$ cat src/rtl/sru_pkg.sv
// Shared definitions for the shift/rotate unit: op_code values, the control
// word that travels down the pipe, and a ceil-log2 helper for sizing.
package sru_pkg;

  localparam int OP_BITS = 5;

  localparam logic [OP_BITS-1:0] OP_SHR  = 5'b00101;
  localparam logic [OP_BITS-1:0] OP_SHRA = 5'b00110;
  localparam logic [OP_BITS-1:0] OP_SHL  = 5'b00111;
  localparam logic [OP_BITS-1:0] OP_ROL  = 5'b01000;
  localparam logic [OP_BITS-1:0] OP_ROR  = 5'b01001;

  // Per-slot control bits carried alongside the data through every stage.
  typedef struct packed {
    logic valid;    // slot holds a real op (bubbles have valid = 0)
    logic rot;      // rotate: the mask never shrinks
    logic left;     // data was bit-reversed on entry and must be reversed back
    logic illegal;  // op_code was not one of the five ops
  } sru_ctl_t;

  // Ceil-log2, usable in constant expressions.
  function automatic int log2(input int value);
    int bits;
    bits = 0;
    while ((1 << bits) < value) bits++;
    return bits;
  endfunction

endpackage

$ cat src/rtl/sru_stage.sv
// One log-shifter level: right rotate-with-mask by 2^LEVEL when the matching
// count bit is set. REGISTERED selects a pipeline register on the output.
module sru_stage
  import sru_pkg::*;
#(
  parameter int WIDTH      = 32,
  parameter int LEVEL      = 0,
  parameter bit REGISTERED = 1'b0
) (
  input  logic                   i_clk,
  input  logic                   i_rst_n,
  input  logic                   i_en,
  input  sru_ctl_t               i_ctl,
  input  logic [WIDTH-1:0]       i_data,
  input  logic [WIDTH-1:0]       i_mask,
  input  logic [log2(WIDTH)-1:0] i_cnt,
  input  logic                   i_fill,
  input  logic                   i_carry,
  output sru_ctl_t               o_ctl,
  output logic [WIDTH-1:0]       o_data,
  output logic [WIDTH-1:0]       o_mask,
  output logic [log2(WIDTH)-1:0] o_cnt,
  output logic                   o_fill,
  output logic                   o_carry
);

  localparam int SHIFT = 1 << LEVEL;

  logic [WIDTH-1:0] w_data;
  logic [WIDTH-1:0] w_mask;

  // Rotate data right by SHIFT; for shifts the mask of surviving bits shrinks too.
  always_comb begin
    w_data = i_data;
    w_mask = i_mask;
    if (i_cnt[LEVEL]) begin
      w_data = {i_data[SHIFT-1:0], i_data[WIDTH-1:SHIFT]};
      if (!i_ctl.rot) w_mask = i_mask >> SHIFT;
    end
  end

  if (REGISTERED) begin : g_reg
    // Pipeline register: the whole pipe moves together on the global enable.
    always_ff @(posedge i_clk) begin
      // NOTE: datapath fields are cleared along with valid so the unit's
      // outputs read all-zero after Clear rather than stale data.
      if (!i_rst_n) begin
        o_ctl   <= '0;
        o_data  <= '0;
        o_mask  <= '0;
        o_cnt   <= '0;
        o_fill  <= 1'b0;
        o_carry <= 1'b0;
      end else if (i_en) begin
        // NOTE: non-blocking so every stage samples its predecessor's old value.
        o_ctl   <= i_ctl;
        o_data  <= w_data;
        o_mask  <= w_mask;
        o_cnt   <= i_cnt;
        o_fill  <= i_fill;
        o_carry <= i_carry;
      end
    end
  end else begin : g_comb
    assign o_ctl   = i_ctl;
    assign o_data  = w_data;
    assign o_mask  = w_mask;
    assign o_cnt   = i_cnt;
    assign o_fill  = i_fill;
    assign o_carry = i_carry;

    // Clock, reset and enable only matter to the registered flavour.
    logic w_unused_ctrl;
    assign w_unused_ctrl = ^{i_clk, i_rst_n, i_en};
  end

endmodule

$ cat src/rtl/shift_rotate_unit.sv
// Pipelined shift/rotate unit. Left ops are turned into right ops by bit
// reversal, so the core is a right-only log shifter with a fill mask.
module shift_rotate_unit
  import sru_pkg::*;
#(
  parameter int WIDTH     = 32,
  parameter int PIPE_REGS = 2
) (
  input  logic               Clock,
  input  logic               Clear,
  input  logic               in_valid,
  output logic               in_ready,
  input  logic [OP_BITS-1:0] op_code,
  input  logic [WIDTH-1:0]   data_in,
  input  logic [WIDTH-1:0]   amount,
  output logic               out_valid,
  input  logic               out_ready,
  output logic [WIDTH-1:0]   result,
  output logic               carry,
  output logic               zero,
  output logic               illegal
);

  localparam int               LEVELS    = log2(WIDTH);
  localparam logic [WIDTH-1:0] WIDTH_VAL = WIDTH'(WIDTH);

  function automatic logic [WIDTH-1:0] reverse_bits(input logic [WIDTH-1:0] value);
    for (int i = 0; i < WIDTH; i++) reverse_bits[i] = value[WIDTH-1-i];
  endfunction

  logic              w_en;
  logic              w_is_left;
  logic              w_is_rot;
  logic              w_is_legal;
  logic              w_sat;
  sru_ctl_t          w_p_ctl;
  logic [WIDTH-1:0]  w_p_data;
  logic [WIDTH-1:0]  w_p_mask;
  logic [LEVELS-1:0] w_p_cnt;
  logic              w_p_fill;
  logic              w_p_carry;

  sru_ctl_t          w_ctl   [LEVELS+1];
  logic [WIDTH-1:0]  w_data  [LEVELS+1];
  logic [WIDTH-1:0]  w_mask  [LEVELS+1];
  logic [LEVELS-1:0] w_cnt   [LEVELS+1];
  logic              w_fill  [LEVELS+1];
  logic              w_carry [LEVELS+1];
  logic [WIDTH-1:0]  w_merged;

  // A stalled output freezes the whole pipe, so input is accepted exactly when it moves.
  assign w_en     = !out_valid || out_ready;
  assign in_ready = w_en;

  // Prep: decode, saturate the count, pre-reverse left ops, pick fill and carry.
  always_comb begin
    // NOTE: every output of this block gets a default first, so no path infers a latch.
    w_p_mask  = '1;
    w_p_cnt   = '0;
    w_p_carry = 1'b0;

    w_is_left  = (op_code == OP_SHL) || (op_code == OP_ROL);
    w_is_rot   = (op_code == OP_ROL) || (op_code == OP_ROR);
    w_is_legal = w_is_left || w_is_rot || (op_code == OP_SHR) || (op_code == OP_SHRA);
    w_sat      = |amount[WIDTH-1:LEVELS];
    w_p_data   = w_is_left ? reverse_bits(data_in) : data_in;
    w_p_fill   = (op_code == OP_SHRA) && data_in[WIDTH-1];

    // In the (possibly reversed) right-shift frame the bit moved out last is
    // always data[count-1]; shifts of WIDTH or more empty the word entirely.
    if (w_is_legal) begin
      if (w_sat && !w_is_rot) begin
        w_p_mask  = '0;
        w_p_carry = (amount == WIDTH_VAL) ? w_p_data[WIDTH-1] : w_p_fill;
      end else begin
        w_p_cnt = amount[LEVELS-1:0];
        if (w_p_cnt != '0) w_p_carry = w_p_data[w_p_cnt - 1'b1];
      end
    end

    w_p_ctl.valid   = in_valid;
    w_p_ctl.rot     = w_is_rot;
    w_p_ctl.left    = w_is_left;
    w_p_ctl.illegal = in_valid && !w_is_legal;
  end

  assign w_ctl[0]   = w_p_ctl;
  assign w_data[0]  = w_p_data;
  assign w_mask[0]  = w_p_mask;
  assign w_cnt[0]   = w_p_cnt;
  assign w_fill[0]  = w_p_fill;
  assign w_carry[0] = w_p_carry;

  // Registers are spread so that exactly PIPE_REGS of the LEVELS stages are
  // registered, the last one always among them; latency then equals PIPE_REGS.
  for (genvar k = 0; k < LEVELS; k++) begin : g_level
    localparam bit REG_HERE = (((k + 1) * PIPE_REGS) / LEVELS) != ((k * PIPE_REGS) / LEVELS);

    sru_stage #(
      .WIDTH      (WIDTH),
      .LEVEL      (k),
      .REGISTERED (REG_HERE)
    ) u_stage (
      .i_clk   (Clock),
      .i_rst_n (Clear),
      .i_en    (w_en),
      .i_ctl   (w_ctl[k]),
      .i_data  (w_data[k]),
      .i_mask  (w_mask[k]),
      .i_cnt   (w_cnt[k]),
      .i_fill  (w_fill[k]),
      .i_carry (w_carry[k]),
      .o_ctl   (w_ctl[k+1]),
      .o_data  (w_data[k+1]),
      .o_mask  (w_mask[k+1]),
      .o_cnt   (w_cnt[k+1]),
      .o_fill  (w_fill[k+1]),
      .o_carry (w_carry[k+1])
    );
  end

  // Final stage: apply fill to vacated bits and undo the left-op reversal.
  always_comb begin
    w_merged = (w_data[LEVELS] & w_mask[LEVELS]) |
               ({WIDTH{w_fill[LEVELS]}} & ~w_mask[LEVELS]);
    result   = w_ctl[LEVELS].left ? reverse_bits(w_merged) : w_merged;
  end

  assign out_valid = w_ctl[LEVELS].valid;
  assign carry     = w_carry[LEVELS];
  assign illegal   = w_ctl[LEVELS].illegal;
  assign zero      = w_ctl[LEVELS].valid && (result == '0);

  // The count and rotate flag are fully consumed before the last stage.
  logic w_unused_tail;
  assign w_unused_tail = ^{w_cnt[LEVELS], w_ctl[LEVELS].rot};

endmodule
$ cat config.mk
export PLATFORM = ihp-sg13g2
export DESIGN_NAME = shift_rotate_unit
export DESIGN_NICKNAME = d
export VERILOG_FILES = /design/src/rtl/sru_pkg.sv /design/src/rtl/sru_stage.sv /design/src/rtl/shift_rotate_unit.sv
export SDC_FILE = /design/constraint.sdc
export NUM_CORES = 1
export LEC_CHECK = 0
export ABC_CLOCK_PERIOD_IN_PS = 3800
export BUFFER_PORTS_ARGS = -buffer_cell sg13g2_buf_2
export CORE_ASPECT_RATIO = 0.7
export CORE_UTILIZATION = 45
export DETAILED_ROUTE_END_ITERATION = 10
export GPL_TIMING_DRIVEN = 0
export PLACE_DENSITY_LB_ADDON = 0.25
export SLEW_MARGIN = 15
export SYNTH_ARGS = -nofsm -noshare
export SYNTH_HDL_FRONTEND = slang
export SYNTH_SLANG_ARGS = --single-unit
$ cat constraint.sdc
create_clock -name Clock -period 3.8 [get_ports Clock]
set_input_delay 0.76 -clock Clock [delete_from_list [all_inputs] [get_ports Clock]]
set_output_delay 0.76 -clock Clock [all_outputs]
set_load 0.02 [all_outputs]
## After elaboration in Yosys (flattened, before gate mapping)

Index checks and enable logic that the tools add are counted.

- Bits in registers: 144
- Input bits: 73
- Output and inout bits: 37
- Word-level logic and storage cells: 71

- Add/subtract/negate cells: 1
- Magnitude comparators: 1
- Equal/unequal tests: 6
- Muxes and demuxes: 27
- Bitwise operators: 4
- Reductions and logical operators: 16

Operator list:

| kind | count |
|---|---|
| $mux 32 | 19 |
| $and 32x32->32 | 2 |
| $eq 32x6->1 const B | 1 |
| $logic_not 32->1 | 1 |
| $not 32->32 | 1 |
| $or 32x32->32 | 1 |
| $reduce_or 27->1 | 1 |
| $eq 5x3->1 const B | 3 |
| $eq 5x4->1 const B | 2 |
| $mux 5 | 2 |
| $logic_or 1x1->1 | 6 |
| $lt 5x6->1 const B | 1 |
| $bmux 1 s5 | 1 |
| $mux 1 | 5 |
| $reduce_bool 5->1 | 1 |
| $sub 5x1->5 const B | 1 |
| $logic_and 1x1->1 | 4 |
| $logic_not 1->1 | 3 |

## Logic depth before layout (Yosys ltp)

Gate-level depths: netlist of run 1.

- Word-level depth: 12
- Mapped depth: 12

## Cells and area by module

From an unflattened synthesis of run 1, not the netlist that was laid out.

- Cell total of the unflattened synthesis: 1,457
- Area, all modules: 22,289.6 sq um

Modules (own cells, without submodules):

| module | times used | cells an instance | area each (sq um) | seq. area each (sq um) |
|---|---|---|---|---|
| sru_stage (g_level[2].u_stage) | 1 | 403 | 6,970.9 | 3,674.2 |
| sru_stage (g_level[4].u_stage) | 1 | 403 | 6,834.8 | 3,674.2 |
| shift_rotate_unit | 1 | 399 | 4,207.3 | 0.0 |
| sru_stage (g_level[0].u_stage) | 1 | 84 | 1,457.0 | 0.0 |
| sru_stage (g_level[1].u_stage) | 1 | 84 | 1,447.9 | 0.0 |
| sru_stage (g_level[3].u_stage) | 1 | 84 | 1,371.7 | 0.0 |

## Least setup slack after synthesis of run 1

OpenSTA, ideal clock, no wires.

- Path type: reg-to-output
- From: register g_level[4].u_stage.o_ctl[1] (netlist name)
- To: output port zero
- Arrival time: 1.435 ns
- Data required time: 3.040 ns
- Setup slack: 1.605 ns
- Cell stages (with the launch flop): 10
- Path buffers: 3
- Path through: dfrbpq_1 buf_1 buf_1 buf_1 nand2_1 nand3_1 nand3_1 nor3_1 nand4_1 nor4_1

- Cells in the longest elaborated chain, start to end: 3

Ends and longest elaborated chain:

| item | line | RTL |
|---|---|---|
| start: declaration | sru_stage.sv:19 | `output sru_ctl_t o_ctl,` |
| start signal: assignment | sru_stage.sv:56 | `o_ctl <= i_ctl;` |
| $mux 32 | shift_rotate_unit.sv:126 | `result = w_ctl[LEVELS].left ? reverse_bits(w_merged) : w_merged;` |
| via result[15] | shift_rotate_unit.sv:18 | `output logic [WIDTH-1:0] result,` |
| $logic_not 32->1 | shift_rotate_unit.sv:132 | `assign zero = w_ctl[LEVELS].valid && (result == '0);` |
| $logic_and 1x1->1 | shift_rotate_unit.sv:132 |  |
| end: declaration | shift_rotate_unit.sv:20 | `output logic zero,` |

The timed path passes the listed nets, and every way through them passes these cells.

## Final worst setup path of run 1

- From: register g_level[4].u_stage.o_ctl[1] (netlist name)
- To: output port zero

- Cells in the longest elaborated chain, start to end: 3

Ends and longest elaborated chain:

| item | line |
|---|---|
| $mux 32 | shift_rotate_unit.sv:126 |
| $logic_not 32->1 | shift_rotate_unit.sv:132 |
| $logic_and 1x1->1 | shift_rotate_unit.sv:132 |

Every way passes these cells.

==> results of run 1 <==
[sequential cells by signal, indices dropped and copies added (netlist names)]
name	count
g_level.u_stage.o_ctl	7
g_level.u_stage.o_cnt	2
g_level.u_stage.o_fill	2
g_level.u_stage.o_carry	2
g_level.u_stage.o_mask	40
g_level.u_stage.o_data	64
[power by group]
group	total, mW	internal (mW)	switching, mW
combinational	0.385	0.166	0.219
clock	1.78	1.25	0.523
sequential	1.83	1.76	0.0697
total	3.99	3.18	0.812
[cell type report]
class	instances	area share, %
repair buffers	191	7.51
clock inverters	11	0.285
clock buffers	49	7.16
flip-flops and latches	117	27.3
plain buffers	104	4.50
inverters	29	0.751
tie cells	117	4.04
multi-input cells	888	48.5
[kinds of logic (layout without fill, tap and decap cells)]
kind of cell           Yosys count  after routing
other                            1            117
and+or+nand+nor                466            466
buffers and inverters          133            384
muxes                          137            137
AOI/OAI and AO/OA              285            285
DFF                            117            117
[critical path: stages, from the launching register on]
cell,delay (ns)
dfrbpq_1,0.17
buf_1,0.11
buf_1,0.12
buf_1,0.18
buf_1,0.15
buf_1,0.21
a21oi_1,0.11
a21o_1,0.15
nor4_1,0.31
nand4_1,0.18
nor4_1,0.13
buf_2,0.14
[Yosys cell counts, drive strengths merged (7+ instances only)]
cell type  number  area (µm²)
or3            11         140
nand3          76         689
or4             7         102
nor2           68         504
a221oi          7         102
inv            29         158
and2           20         181
nor4           14         218
mux4           40        1520
buf           104         945
mux2           97        1790
dfrbpq        117        5730
a21o           40         508
nor3           20         203
a22oi          39         423
nand4          13         142
nor2b          37         343
o21ai          89         807
nand2         183        1330
a21oi         110         998
[routing by layer]
layer	part of all wire [%]	wire [µm]	vias to the layer above
Metal1	-	-	4830
Metal2	44	21400	4422
Metal3	49	23900	431
Metal4	5.2	2490	25
Metal5	0.92	444	-
[how the worst min path moves through the flow]
| stage | cells after the start | endpoint | slack [ns] |
|---|---|---|---|
| 5_1_grt | 2 | g_level[4].u_stage.o_carry | 0.31 |
| 2_1_floorplan | 2 | g_level[2].u_stage.o_ctl[1] | 0.27 |
| 3_5_place_dp | 2 | g_level[4].u_stage.o_carry | 0.29 |
| 6_report | 2 | g_level[4].u_stage.o_carry | 0.29 |
| 4_1_cts | 2 | g_level[2].u_stage.o_ctl[1] | 0.30 |
| 3_3_place_gp | 2 | g_level[2].u_stage.o_ctl[1] | 0.29 |
[stage by stage]
step                cell area (µm²)  worst slack (ns)
floorplan                     17900              1.60
global placement              18800              1.31
detailed placement            19400             0.935
CTS                           21000             0.769
global route                  21000             0.621
finish                        21000             0.713
==> results_dict.tcl, run 1 <==
set metrics [dict create \
    multi_input_area_um2 10200 \
    setup_viol 0 \
    fin_setup_tns_ns 0 \
    required_ns 3.04 \
    tap_cells 0 \
    chipWidth_um 267 \
    grt_first_pass_wirelength_um 72100 \
    startpoint_type "register" \
    fill_cells 2049 \
    fin_skew_ns 0.00857 \
    powerDensity_nw_per_um2 190 \
    hp-start "g_level[4].u_stage.o_carry" \
    vias_per_cell 6.45 \
    maxCapViolCount 0 \
    cts_setup_buffers 0 \
    seq_area_um2 5730 \
    synth_comb_area_leader "simple AND/OR/NAND/NOR gates" \
    grt_max_degree 17 \
    rows 42 \
    reg2regPathDepth 10 \
    reg2reg_from "g_level[4].u_stage.o_ctl[3]" \
    drc_errors 0 \
    grt_util_metal4_pct 0.388 \
    clock-root-buffer "buf_8" \
    hold_path_class "register to register" \
    hold_ws_ns 0.293 \
    crit_arrival_ns 2.33 \
    first_global_vias 9881 \
    die-area_um2 52900 \
    cts.htree.levels 5 \
    reg2reg_setup_slack_ns 1.90 \
    overflow 0 \
    globalRoutemetal3Util_pct 21.1 \
    netlist-cell-type-count 35 \
    dp_hpwl_um 39400 \
    die_y_um 198 \
    synth_compound_area_share_pct 16.7 \
    cts_tree "done" \
    grt_util_all_layers_pct 11.9 \
    setup.worst_path.class "register to output port" \
    hold_viol_final 0 \
    relSlewSlack_pct 79.1 \
    initial_core_util_pct 46.3 \
    cts_resized 0 \
    tightest_slew_ns 0.524 \
    layout-drive-gt1-share_pct 13.7 \
    io_buffers 106 \
    post-route-period-util_pct 81.2 \
    clk_pin_slew_worst_paths_ns 0.02 \
    numPlacedInstances 1446 \
    vias 9708 \
    cts_buffers 49 \
    cp_max_fo 8 \
    ys.flop_type "dfrbpq_1" \
    cts_num_sinks 117 \
    clockBufferDepth 3 \
    critical_path.endpoint "zero" \
    use_metal2_pct 26.2 \
    nets 1570 \
    wl_per_cell_um 32.0 \
    gp_congestion 0.546 \
    pin_count 110 \
    synth-warning-count 1 \
    drtAntennaViolNets 0 \
    wl_um 48200 \
    syn_inst 1139 \
    synthToLayoutAreaGrowth_pct 23.4 \
    startpoint "g_level[4].u_stage.o_ctl[1]" \
    post-route-util_pct 57.1 \
    drt_iter0_drc 646 \
    drt_pre_antenna_iters 5 \
    cts_hold_buf 0 \
    antenna_found_initial 0 \
    rsz0062_at_grt "false" \
    fin_crit_ns 3.09 \
    fin_total_pwr_mw 3.99 \
    ir_drop_uv 5950 \
    fin_cells 1506 \
    diodes 0 \
    core_um2 36800 \
    yosysSeqAreaShare_pct 33.7 \
    status "finished with violations" \
    busiest_layer "Metal2" \
    endpoint_kind "output port" \
    syn_avg_cell_area_um2 14.9 \
    fanout_violations 1 \
    synth.cell_area_um2 17000 \
    maxSlewViolCount 0 \
    leakage_nw 1100 \
    most-common-layout-cells "nand2_1 (183), buf_1 (167), buf_2 (119)" \
    regToRegEndpoint "g_level[4].u_stage.o_data[20]" \
    synth_xor_area_share_pct 0 \
    violations "max-fanout violations" \
    synthSimpleGateAreaFrac_pct 23.7 \
    layout_commonest_cell "nand2_1" \
    fmax_mhz 324 \
    clk_latency_ns 0.37 \
    synth-seq-cells 117 \
    synth_mux_area_share_pct 19.5 \
]
(Power assumes the default switching activity.)
==> run 2, diff against run 1 <==
ABC_AREA = 1   (was not set)
ABC_CLOCK_PERIOD_IN_PS = 3200   (was 3800)
clock period = 3.2 ns   (was 3.8 ns; I/O delays follow)
==> run 2 against run 1 <==
  * The run still ends with max-fanout violations unresolved
  * Wire length grew 0.27%
  * Critical path depth shrank 2
  * Final cell count grew 13%
  * Sequential power grew 18%
  * Critical path type is now input pin to output port
  * Register-to-register slack lost 0.71 ns
  * First-iteration DRC count grew 6.7%
  * Synthesized cell count grew 17%
  * Clock-buffer cell count is the same
  * Critical endpoint is now in_ready
  * Clock power grew 18%
  * Combinational power grew 41%
==> results_dict.tcl, run 2 <==
set metrics [dict create \
    status "finished with violations" \
    violations "max-fanout violations" \
    first_global_vias 10500 \
    multi_input_area_um2 9030 \
    setup_viol 0 \
    drt_iter0_drc 689 \
    vias 10400 \
    grt_util_all_layers_pct 12.6 \
    top_regs "g_level.u_stage.o_data: 64 flops, g_level.u_stage.o_mask: 40 flops, g_level.u_stage.o_ctl: 7 flops" \
    clk_latency_ns 0.37 \
    syn_inst 1338 \
    numPlacedInstances 1649 \
    cp_max_fo 8 \
    ys.flop_type "dfrbpq_1" \
    dp_hpwl_um 40100 \
    seq_area_um2 5730 \
    grt_first_pass_wirelength_um 73200 \
    synthTopCellsByArea "dfrbpq_1 (35%), nand3_1 (12%), o21ai_1 (10%), a21oi_1 (7.8%), nand2_1 (7.7%)" \
    startpoint "out_ready" \
    drt-metal2-wl_um 20000 \
    startpoint_type "input pin" \
    hold_ws_ns 0.290 \
    place_area_um2 18800 \
    wl_per_cell_um 28.3 \
    cts_hold_buf 0 \
    synth-warning-count 1 \
    clk_pin_slew_worst_paths_ns 0.02 \
    crit_arrival_ns 2.07 \
    cts_setup_buffers 0 \
    core_um2 35200 \
    setup_ws_ns 0.491 \
    gp_congestion 0.587 \
    critical_path.endpoint "in_ready" \
    powerDensity_nw_per_um2 236 \
    overflow 0 \
    intPower_mw 3.78 \
    post-route-util_pct 57.8 \
    tap_cells 0 \
    nets 1773 \
    fanout_violations 1 \
    synthMostInstantiatedCell "nand3_1" \
    rows 41 \
    wl_um 48400 \
    die-area_um2 51100 \
    synth_top_area_cell "dfrbpq_1" \
    cts_tree "done" \
    hold_path_class "register to register" \
    cts.htree.levels 5 \
    clockBufferDepth 3 \
    post-route-period-util_pct 84.7 \
    io_buffers 107 \
    maxCapViolCount 0 \
    vias_per_cell 6.07 \
    drc_errors 0 \
    clock-root-buffer "buf_8" \
    cts_num_sinks 117 \
    reg2reg_setup_slack_ns 1.19 \
    cts_resized 0 \
    route.metal3.wl_um 25900 \
    yosysTopAreaCellShare_pct 35.1 \
    rsz0062_at_grt "false" \
    largest_register_ffs 64 \
    pin_count 110 \
    fin_setup_tns_ns 0 \
    reg2reg_from "g_level[4].u_stage.o_ctl[3]" \
    power_frac_comb_pct 11.3 \
    layout-drive-gt1-share_pct 15.8 \
    layout_commonest_cell "nand3_1" \
    reg2regPathDepth 10 \
    relSlewSlack_pct 83.6 \
    diodes 0 \
    synth-seq-cells 117 \
    leakage_nw 1030 \
    fill_cells 2079 \
    fin_total_pwr_mw 4.81 \
    p_clk_share_pct 43.7 \
    required_ns 2.56 \
    endpoint_kind "output port" \
    dp_slack_ns 0.500 \
    netlist-cell-type-count 32 \
    yosysSeqAreaShare_pct 35.1 \
    p_sw_share_pct 21.4 \
    hold_viol_final 0 \
    switchingPower_mw 1.03 \
    fin_crit_ns 2.71 \
    most-common-layout-cells "nand3_1 (219), o21ai_1 (186), nand2_1 (173)" \
    synth.cell_area_um2 16300 \
    grt_max_degree 17 \
    regToRegEndpoint "g_level[4].u_stage.o_mask[30]" \
    fin_cells 1709 \
    antenna_found_initial 0 \
    tightest_slew_ns 0.412 \
    ir_drop_uv 4590 \
    yosys-top-cells-count "nand3_1 (219), o21ai_1 (186), nand2_1 (173)" \
    chipWidth_um 263 \
    fin_skew_ns 0.00972 \
    drt_pre_antenna_iters 5 \
    cts_buffers 49 \
    drtAntennaViolNets 0 \
    synthToLayoutAreaGrowth_pct 24.6 \
    maxSlewViolCount 0 \
    initial_core_util_pct 46.4 \
    die_y_um 194 \
    seqPwrFrac_pct 45.0 \
    fin_area_um2 20300 \
    setup.worst_path.class "input pin to output port" \
    top_register "g_level.u_stage.o_data" \
    metal4WireLength_um 1840 \
    fmax_mhz 369 \
    syn_avg_cell_area_um2 12.2 \
]
-- run 2: cell count changes after synthesis, moves of 33 or more --
cell	change
a21o_1	-38
a22oi_1	-33
inv_1	+59
mux2_1	-81
mux4_1	-40
nand2_2	+35
nand2b_1	+42
nand3_1	+143
nor2_1	+79
o21ai_1	+97
-- run 2: area by class of cell --
type | instances | share of cell area (%)
Multi-Input combinational cell | 1029 | 44.4
Inverter | 93 | 2.57
Buffer | 98 | 5.08
Timing Repair Buffer | 195 | 7.91
Clock buffer | 49 | 7.39
Tie cell | 117 | 4.17
Clock inverter | 11 | 0.294
Sequential cell | 117 | 28.2
-- run 2: routing by layer --
layer	global-route usage, %	vias up	part of all wire, %
Metal4	0.105	35	3.8
Metal5	0.405	-	1.2
Metal1	-	5202	-
Metal3	24.6	412	54
Metal2	25.0	4733	41
-- run 2: power by group through the flow --
stage | sequential, mW | clock (mW) | combinational, mW
2_1_floorplan | 2.14 | 0 | 0.342
6_report | 2.16 | 2.10 | 0.544
5_1_grt | 2.17 | 2.18 | 0.598
3_3_place_gp | 2.17 | 0 | 0.498
4_1_cts | 2.16 | 2.10 | 0.530
3_5_place_dp | 2.17 | 0 | 0.526
-- run 2: critical path, stage by stage --
cell	delay, ns
buf_2	0.06
nor2b_1	0.12
buf_1	0.17
buf_1	0.20
inv_1	0.12
buf_1	0.15
buf_1	0.23
buf_1	0.23
buf_2	0.15
-- run 2: kinds of logic after synthesis --
logic type / share of synthesized area, %
flops: 35.1
buf+inv: 9.52
simple gates: 36.3
other cells: 0.0445
xor+xnor: 0.0889
compound gates: 18.9
-- run 2: worst min path at each step --
stage	startpoint	end	slack, ns	cells past startpoint
detailed placement	g_level[4].u_stage.o_carry	g_level[4].u_stage.o_carry	0.29	2
floorplan	g_level[2].u_stage.o_ctl[3]	g_level[4].u_stage.o_ctl[3]	0.27	2
finish	g_level[4].u_stage.o_carry	g_level[4].u_stage.o_carry	0.29	2
global route	g_level[2].u_stage.o_mask[26]	g_level[2].u_stage.o_mask[26]	0.32	2
CTS	g_level[4].u_stage.o_carry	g_level[4].u_stage.o_carry	0.29	2
global placement	g_level[4].u_stage.o_carry	g_level[4].u_stage.o_carry	0.28	2
==> run 3, diff against run 2 <==
ABC_AREA = 0   (was 1)
ABC_CLOCK_PERIOD_IN_PS = 2700   (was 3200)
clock period = 2.7 ns   (was 3.2 ns; I/O delays follow)
==> run 3 against run 2 <==
  * The run still ends with max-fanout violations unresolved
  * Combinational power is essentially flat
  * Non-clock buffer count grew 3
  * Final cell count shrank 12%
  * Largest cell class unchanged
==> results_dict.tcl, run 3 (synthesized netlist as in run 1, its figures left out) <==
set metrics [dict create \
    endpoint_kind "output port" \
    fill_cells 2049 \
    ir_drop_uv 8380 \
    fin_skew_ns 0.00735 \
    most-common-layout-cells "nand2_1 (183), buf_1 (154), buf_2 (133)" \
    wl_per_cell_um 32.1 \
    maxCapViolCount 0 \
    first_global_vias 9893 \
    post-route-period-util_pct 95.3 \
    vias 9675 \
    power_frac_comb_pct 9.7 \
    hold_ws_ns 0.293 \
    cts.htree.levels 5 \
    status "finished with violations" \
    io_buffers 106 \
    seqPwrFrac_pct 45.8 \
    maxSlewViolCount 0 \
    intPower_mw 4.47 \
    relSlewSlack_pct 78.6 \
    nets 1571 \
    p_sw_share_pct 20.3 \
    required_ns 2.16 \
    fin_setup_tns_ns 0 \
    violations "max-fanout violations" \
    cts_buffers 49 \
    rows 42 \
    leakage_nw 1100 \
    drt_pre_antenna_iters 5 \
    path_cells "buf_1 > buf_1 > buf_2 > buf_1 > buf_2 > a21oi_1 > a21o_1 > nor4_2 > nand4_1 > nor4_1 > buf_2" \
    setup_viol 0 \
    cp_max_fo 8 \
    clockBufferDepth 3 \
    chipWidth_um 267 \
    wl_um 48300 \
    grt_first_pass_wirelength_um 72100 \
    core_um2 36800 \
    drt_iter0_drc 629 \
    layout-drive-gt1-share_pct 14.9 \
    die-area_um2 52900 \
    post-route-util_pct 57.2 \
    antenna_found_initial 0 \
    fin_cells 1507 \
    diodes 0 \
    tightest_slew_ns 0.537 \
    cts_hold_buf 0 \
    tap_cells 0 \
    regToRegEndpoint "g_level[4].u_stage.o_data[20]" \
    hp-start "g_level[4].u_stage.o_carry" \
    powerDensity_nw_per_um2 266 \
    setup.worst_path.class "register to output port" \
    numPlacedInstances 1446 \
    fin_crit_ns 2.57 \
    fanout_violations 1 \
    hold_viol_final 0 \
    top_register "g_level.u_stage.o_data" \
    clock-root-buffer "buf_8" \
    overflow 0 \
    drc_errors 0 \
    clk_latency_ns 0.37 \
    hold_path_class "register to register" \
    crit_arrival_ns 2.03 \
    pin_count 110 \
    largest_register_ffs 64 \
    cts_tree "done" \
    cpPeakStageDelay_ns 0.19 \
    grt_util_all_layers_pct 11.9 \
    die_y_um 198 \
    drtAntennaViolNets 0 \
    switchingPower_mw 1.14 \
    rsz0062_at_grt "false" \
    reg2reg_from "g_level[4].u_stage.o_ctl[3]" \
    cts_num_sinks 117 \
    p_clk_share_pct 44.5 \
    synthToLayoutAreaGrowth_pct 23.7 \
    grt_max_degree 17 \
    startpoint_type "register" \
    vias_per_cell 6.42 \
    reg2regPathDepth 10 \
    fmax_mhz 389 \
    critPathSlowestCell "nor4_2" \
    top_regs "g_level.u_stage.o_data: 64 flops, g_level.u_stage.o_mask: 40 flops, g_level.u_stage.o_ctl: 7 flops" \
    layout_commonest_cell "nand2_1" \
    critical_path.endpoint "zero" \
    startpoint "g_level[4].u_stage.o_ctl[1]" \
    reg2reg_setup_slack_ns 0.80 \
    clk_pin_slew_worst_paths_ns 0.02 \
    gp_congestion 0.546 \
    initial_core_util_pct 46.3 \
    dp_hpwl_um 39400 \
]
run 3: cell count changes in the layout (fill, tap and decap cells not counted), moves of 16 or more:
cell,delta
mux2_2,+16
mux2_1,+81
nand2b_1,-42
nand3_1,-143
nor2b_1,+29
inv_1,-59
nand2_2,-35
nor2_1,-79
mux4_1,+40
a22oi_1,+33
o21ai_1,-97
a21oi_1,-32
nor2_2,-31
a21o_1,+38
run 3: area by class of cell:
class	instances	area, µm²	area share (%)
multi-input cells	888	10200	48.5
flip-flops and latches	117	5730	27.2
repair buffers	192	1610	7.64
clock buffers	49	1500	7.14
plain buffers	104	947	4.50
tie cells	117	849	4.03
inverters	29	158	0.749
clock inverters	11	59.9	0.284
run 3: through the flow:
stage	setup slack [ns]	total power [mW]	area [µm²]
finish	0.128	5.61	21100
global route	0.000500	5.77	21100
CTS	0.0248	5.59	21000
detailed placement	0.0555	3.11	19400
global placement	0.426	3.08	18800
floorplan	0.725	2.88	17900
run 3: metal layers:
layer,vias to the layer above,wire (µm),part of all wire (%),global-route usage (%)
Metal1,4828,-,-,-
Metal2,4416,21600,45,26.2
Metal3,407,23900,50,21.1
Metal4,24,2440,5.0,0.388
Metal5,-,375,0.78,0.284
run 3: power by group through the flow:
stage	clock network (mW)	logic [mW]	registers, mW
2_1_floorplan	0	0.348	2.53
3_3_place_gp	0	0.500	2.58
3_5_place_dp	0	0.526	2.58
4_1_cts	2.50	0.529	2.57
5_1_grt	2.60	0.589	2.58
6_report	2.50	0.543	2.57
run 3: worst max-delay path: cells and delay by family, from the launching register on:
family                 cells  cell delay (ns)
buffers and inverters      6             0.80
and+or+nand+nor            3             0.47
AOI/OAI and AO/OA          2             0.24
DFF                        1             0.17
run 3: worst min path at each step:
stage	depth (start not counted)	slack (ns)	to
floorplan	2	0.27	g_level[2].u_stage.o_ctl[1]
global placement	2	0.29	g_level[2].u_stage.o_ctl[1]
detailed placement	2	0.29	g_level[4].u_stage.o_carry
CTS	2	0.30	g_level[2].u_stage.o_ctl[1]
global route	2	0.31	g_level[4].u_stage.o_carry
finish	2	0.29	g_level[4].u_stage.o_carry
run 3: what timing repair did:
action	CTS	global route
pin swaps	0	1
resized for setup	6	11
setup buffers	0	1
endpoints found under the setup margin	1	1
hold endpoints to repair	0	0
